$ cat config.mk
export PLATFORM = ihp-sg13g2
export DESIGN_NAME = fpu_sched
export DESIGN_NICKNAME = d
export VERILOG_FILES = /design/src/rtl/pinky_pkg.sv /design/src/rtl/fpu_op_decode.sv /design/src/rtl/fpu_sched.sv
export SDC_FILE = /design/constraint.sdc
export NUM_CORES = 1
export LEC_CHECK = 0
export BUFFER_PORTS_ARGS = -buffer_cell sg13g2_buf_2
export CAP_MARGIN = 30
export CORE_ASPECT_RATIO = 1.1
export CORE_MARGIN = 24
export CORE_UTILIZATION = 34
export DETAILED_ROUTE_END_ITERATION = 8
export PLACE_DENSITY = 0.7
export SETUP_SLACK_MARGIN = 0.05
export SLEW_MARGIN = 15
export SYNTH_ARGS = -nofsm -noshare
export SYNTH_HDL_FRONTEND = slang
export SYNTH_HIERARCHICAL = 1
export SYNTH_SLANG_ARGS = --single-unit
$ cat constraint.sdc
create_clock -name clk -period 1.4 [get_ports clk]
set_input_delay 0.35 -clock clk [delete_from_list [all_inputs] [get_ports clk]]
set_output_delay 0.35 -clock clk [all_outputs]
set_load 0.005 [all_outputs]
$ cat src/rtl/pinky_pkg.sv
// Shared definitions for the pinky pipeline: datapath widths, FPU opcodes,
// scheduler state encoding and the FPU instruction width.
package pinky_pkg;

   localparam int WORD        = 16;
   localparam int REG         = 4;
   localparam int OPC_W       = 5;
   localparam int FPU_INSTR_W = 6;

   localparam logic [OPC_W-1:0] OPitof = 5'b10010;
   localparam logic [OPC_W-1:0] OPftoi = 5'b10011;
   localparam logic [OPC_W-1:0] OPrecf = 5'b10100;
   localparam logic [OPC_W-1:0] OPmulf = 5'b10101;
   localparam logic [OPC_W-1:0] OPsubf = 5'b10110;
   localparam logic [OPC_W-1:0] OPaddf = 5'b10111;

   typedef enum logic [1:0] {
      SCH_IDLE = 2'd0,
      SCH_RUN  = 2'd1,
      SCH_WB   = 2'd2
   } sch_state_e;

endpackage

$ cat src/rtl/fpu_op_decode.sv
// Combinational opcode classifier: flags FPU opcodes and forms the FPU instr word.
// Shared with the stage-1 interlock logic.
module fpu_op_decode
   import pinky_pkg::*;
(
   input  logic [OPC_W-1:0]       opcode,
   output logic                   is_fpu,
   output logic [FPU_INSTR_W-1:0] fpu_instr
);

   // Classify the opcode; the FPU instr is the opcode zero-extended by one bit.
   always_comb begin
      is_fpu    = 1'b0;
      fpu_instr = {1'b0, opcode};
      case (opcode)
         OPitof, OPftoi, OPrecf, OPmulf, OPsubf, OPaddf: is_fpu = 1'b1;
         default:                                        is_fpu = 1'b0;
      endcase
   end

endmodule

$ cat src/rtl/fpu_sched.sv
// Issue/sequencing controller between the execute stage and the multi-cycle FPU:
// one op in flight, qualified done, watchdog, and a valid/ready writeback port.
module fpu_sched
   import pinky_pkg::*;
#(
   parameter int TIMEOUT = 15,
   parameter int CNT_W   = 4
) (
   input  logic                   clk,
   input  logic                   reset,
   input  logic                   req_valid,
   output logic                   req_ready,
   input  logic [OPC_W-1:0]       req_opcode,
   input  logic [WORD-1:0]        req_op1,
   input  logic [WORD-1:0]        req_op2,
   input  logic [REG-1:0]         req_dest,
   input  logic                   flush,
   output logic                   fpu_en,
   output logic [FPU_INSTR_W-1:0] fpu_instr,
   output logic [WORD-1:0]        fpu_op1,
   output logic [WORD-1:0]        fpu_op2,
   input  logic [WORD-1:0]        fpu_result,
   input  logic                   fpu_done,
   output logic                   wb_valid,
   input  logic                   wb_ready,
   output logic [REG-1:0]         wb_dest,
   output logic [WORD-1:0]        wb_data,
   output logic                   wb_err,
   output logic                   busy,
   output logic [REG-1:0]         busy_dest,
   output logic                   stall
);

   sch_state_e             state_q, state_d;
   logic [CNT_W-1:0]       cnt_q, cnt_d;
   logic [FPU_INSTR_W-1:0] instr_q, instr_d;
   logic [WORD-1:0]        op1_q, op1_d;
   logic [WORD-1:0]        op2_q, op2_d;
   logic [REG-1:0]         dest_q, dest_d;
   logic [WORD-1:0]        wb_data_q, wb_data_d;
   logic                   wb_err_q, wb_err_d;
   logic                   fpu_en_q, fpu_en_d;
   logic                   wb_valid_q, wb_valid_d;
   logic [REG-1:0]         busy_dest_q, busy_dest_d;

   logic                   dec_is_fpu;
   logic [FPU_INSTR_W-1:0] dec_instr;

   fpu_op_decode u_dec (
      .opcode    (req_opcode),
      .is_fpu    (dec_is_fpu),
      .fpu_instr (dec_instr)
   );

   assign req_ready = (state_q == SCH_IDLE) && !flush;
   assign busy      = (state_q != SCH_IDLE);
   assign stall     = busy || (req_valid && !req_ready);

   assign fpu_en    = fpu_en_q;
   assign fpu_instr = instr_q;
   assign fpu_op1   = op1_q;
   assign fpu_op2   = op2_q;
   assign wb_valid  = wb_valid_q;
   assign wb_dest   = dest_q;
   assign wb_data   = wb_data_q;
   assign wb_err    = wb_err_q;
   assign busy_dest = busy_dest_q;

   // Next-state and datapath latch logic for the IDLE/RUN/WB sequencer.
   always_comb begin
      state_d   = state_q;
      cnt_d     = cnt_q;
      instr_d   = instr_q;
      op1_d     = op1_q;
      op2_d     = op2_q;
      dest_d    = dest_q;
      wb_data_d = wb_data_q;
      wb_err_d  = wb_err_q;
      case (state_q)
         SCH_IDLE: begin
            if (req_valid && !flush) begin
               instr_d = dec_instr;
               op1_d   = req_op1;
               op2_d   = req_op2;
               dest_d  = req_dest;
               cnt_d   = {CNT_W{1'b0}};
               if (dec_is_fpu) begin
                  state_d = SCH_RUN;
               end else begin
                  state_d   = SCH_WB;
                  wb_err_d  = 1'b1;
                  wb_data_d = {WORD{1'b0}};
               end
            end else begin
               state_d = SCH_IDLE;
            end
         end
         SCH_RUN: begin
            cnt_d = cnt_q + CNT_W'(1);
            // cnt_q == 0 marks the first RUN cycle, where done may be left over from the previous op.
            if (flush) begin
               state_d = SCH_IDLE;
            end else if (fpu_done && (cnt_q != {CNT_W{1'b0}})) begin
               state_d   = SCH_WB;
               wb_data_d = fpu_result;
               wb_err_d  = 1'b0;
            end else if (cnt_d == CNT_W'(TIMEOUT)) begin
               state_d   = SCH_WB;
               wb_data_d = {WORD{1'b0}};
               wb_err_d  = 1'b1;
            end else begin
               state_d = SCH_RUN;
            end
         end
         SCH_WB: begin
            if (flush || wb_ready) begin
               state_d = SCH_IDLE;
            end else begin
               state_d = SCH_WB;
            end
         end
         default: begin
            state_d = SCH_IDLE;
         end
      endcase
      fpu_en_d    = (state_d == SCH_RUN);
      wb_valid_d  = (state_d == SCH_WB);
      busy_dest_d = (state_d != SCH_IDLE) ? dest_d : {REG{1'b0}};
   end

   // State and output registers; reset abandons any op in flight.
   always_ff @(posedge clk or negedge reset) begin
      if (!reset) begin
         state_q     <= SCH_IDLE;
         cnt_q       <= {CNT_W{1'b0}};
         instr_q     <= {FPU_INSTR_W{1'b0}};
         op1_q       <= {WORD{1'b0}};
         op2_q       <= {WORD{1'b0}};
         dest_q      <= {REG{1'b0}};
         wb_data_q   <= {WORD{1'b0}};
         wb_err_q    <= 1'b0;
         fpu_en_q    <= 1'b0;
         wb_valid_q  <= 1'b0;
         busy_dest_q <= {REG{1'b0}};
      end else begin
         state_q     <= state_d;
         cnt_q       <= cnt_d;
         instr_q     <= instr_d;
         op1_q       <= op1_d;
         op2_q       <= op2_d;
         dest_q      <= dest_d;
         wb_data_q   <= wb_data_d;
         wb_err_q    <= wb_err_d;
         fpu_en_q    <= fpu_en_d;
         wb_valid_q  <= wb_valid_d;
         busy_dest_q <= busy_dest_d;
      end
   end

endmodule

==> summary.md <==
| Metric | Value |
|---|---|
| Ant. Diodes | `0` |
| Crit share post-route | `93.1%` |
| Pre-CTS setup slack | `0.0326 ns` |
| Number of global-route vias before repair | `2,363` |
| Lkg Pwr | `0.524 µW` |
| Max VDD drop | `~8.6 mV` |
| Initial Util | `between 30% and 40%` |
| Leading cell types in the layout, fill and taps excluded | `buf_2 (137), dfrbpq_1 (68), mux2_1 (42)` |
| Setup violators final | `0` |
| Failing checks | `fanout limit` |
| Max Cap Violations | `0` |
| Post-detail-place hpwl | `roughly 9500 µm` |
| Slew Viols, Final | `0` |
| Mapped Area | `5160 µm²` |
| Rel. slew slack | `89.0%` |
| Hold-fix buffers, CTS | `0` |
| Commonest non-fill, non-tap cell in the layout | `buf_2` |
| First-pass detailed-route iteration total | `4` |
| Final wirelength | `~12,000 µm` |
| Largest net degree at the start of global routing | `17` |
| CP Capture Type | `output port` |
| Core area | `14,600 µm²` |
| Final TNS setup | `0 ns` |
| Drt drc | `0` |
| Grt ovf | `0` |
| Final Worst Setup Slack | `0.0965 ns` |
| CTS tree | `done` |
| Initial antenna violation count | `0` |
| Clock latency at the later pin of the worst-skew pair | `0.33 ns` |
| Placed Area | `6480 µm²` |
| PD cells | `735 nW/µm²` |
| Cts bufs inserted | `17` |
| RSZ-0062 raised after global routing | `true` |
| Worst Tran Pin Value | `roughly 0.28 ns` |
| Post-layout net count | `452` |
| Final Hold Vio Count | `0` |
| Synth area leader | `dfrbpq_1` |
| Fmax | `about 770 MHz` |
| CP Max Fanout | `7` |
| Share of layout cells above drive strength 1 | `40.5%` |
| Arrival time at the worst endpoint | `0.95 ns` |
| Min-Delay Path Class | `primary input to flop` |
| Seq/Total Area, Yosys | `65.5%` |
| Worst hold slack | `0.195 ns` |
| Clock sink count | `69` |
| H-tree level count | `4` |
| GRT Total Usage | `under 10%` |
| Seq cells post-synth | `between 60 and 70` |
| Skew final | `0.00297 ns` |
| CP Launch Type | `flop` |
| Vias | `2,099` |
| Clk pin slew, worst setup/hold paths | `0.03 ns` |
| Dominant cells by area after synthesis | `dfrbpq_1 (65%), mux2_1 (15%), a21o_1 (4.2%)` |
| Post-synth top area share | `65.5%` |
| Via density | `between 5 and 6` |
| Post-Syn Nets | `277` |
| Cell Rows | `33` |
| Synth warn | `4` |
| Crit path kind | `flop to output port` |
| Ports | `131` |
| Critical Path RT | `1.05 ns` |
| Post-route minimum period | `1.30 ns` |
| CTS root buf | `buf_4` |
| Avg Cell Area, Syn | `24.1 µm²` |
| Die H | `roughly 180 µm` |
| DR iter-0 viols | `72` |
| Die area | `just under 30,000 µm²` |
| DR WL/cell | `about 29 µm` |
| Final Wtd Congestion | `0.547` |
| Synth cell types | `29` |
| Post-synthesis cell count | `approximately 210` |
| Finished Cell Area | `6990 µm²` |
| IO buf count | `130` |
| Antenna viol nets, final | `0` |
| Taps Inserted | `0` |
| Status | `finished, violations left` |
| FF-to-FF setup slack | `0.22 ns` |
| Die width | `165 µm` |
| Max-fanout violation count | `1` |
| Bufs on Longest Clock Path | `2` |
| Area Growth Syn to Fin | `35.3%` |
| First-pass GRT wire length | `16,800 µm` |
area by class of cell:
cell class / count / area [µm²]
timing repair buffer: 171 / 1530
multi-input combinational: 120 / 1560
fill: 844 / 7620
inverter: 9 / 50.8
clock buffer: 17 / 392
sequential: 69 / 3380
clock inverter: 11 / 59.9
tie: 1 / 7.26
worst max-delay path, stage by stage, from the launching register on:
cell and delay (ns):
dfrbpq_2 0.21, buf_2 0.10, or2_1 0.12, a21o_1 0.11
buf_2 0.09
kinds of logic (layout without fill, tap and decap cells):
group / Yosys count / count (layout) / share of synthesized area, %
buf+inv: 24 / 208 / 4.08
simple gates: 45 / 45 / 8.30
flops: 69 / 69 / 65.5
xor+xnor: 1 / 1 / 0.281
compound gates: 32 / 32 / 6.96
other cells: 1 / 1 / 0.141
mux: 42 / 42 / 14.8
through the flow:
stage          std cells  utilization, %  power, µW
2_1_floorplan        214               -       3350
3_3_place_gp         364            44.4       3730
3_5_place_dp         364            44.4       3740
4_1_cts              392            47.5       5190
5_1_grt              398            47.8       5350
6_report             398            47.8       5130
where the power goes:
group          internal, µW  total [µW]  switching (µW)
sequential             3010        3100            94.8
clock                   883        1430             550
combinational           366         596             230
total                  4260        5130             875
per-layer routing:
metal | share of wire [%] | GRT usage [%] | vias up | wire length, µm
Metal4 | 0.61 | 0.123 | 0 | 71
Metal1 | - | - | 1146 | -
Metal3 | 50 | 9.90 | 11 | 5810
Metal2 | 49 | 11.8 | 942 | 5760
Metal5 | 0 | 0 | - | 0
synthesized netlist by cell type, drive strengths merged:
| cell | number |
|---|---|
| xnor2 | 1 |
| a22oi | 1 |
| or3 | 1 |
| buf | 15 |
| nor2 | 5 |
| nand3b | 2 |
| a21oi | 4 |
| nor2b | 1 |
| or2 | 2 |
| nor3 | 4 |
| and2 | 21 |
| nand2 | 3 |
| inv | 9 |
| tielo | 1 |
| dfrbpq | 69 |
| a221oi | 1 |
| nand2b | 1 |
| nand4 | 1 |
| o21ai | 9 |
| nand3 | 2 |
| a21o | 17 |
| mux2 | 42 |
| nor4 | 2 |
state kept, by name, indices dropped and copies added, names as in the netlist:
name       count
fpu_op1       16
fpu_op2       16
wb_data       16
fpu_instr      6
busy_dest      4
cnt_q          4
wb_dest        4
state_q        2
wb_err         1
final timing paths:
path / from / to / depth (start not counted)
worst max register to register: cnt_q[2] / wb_data[7] / 6
worst min-delay path: flush / state_q[1] / 2
worst max-delay path: state_q[0] / stall / 4
worst min register to register: wb_err / wb_err / 2
min in group asynchronous: reset / fpu_op2[11] / 1
max in group asynchronous: reset / cnt_q[1] / 3
timing repair:
action,4_1_cts,5_1_grt
pin swaps,0,1
cloned,0,0
setup endpoints to repair,2,9
setup buffers,0,6
gates resized for setup,2,0
hold endpoints to repair,0,0
Note: power is estimated with default switching activity, not from simulation.
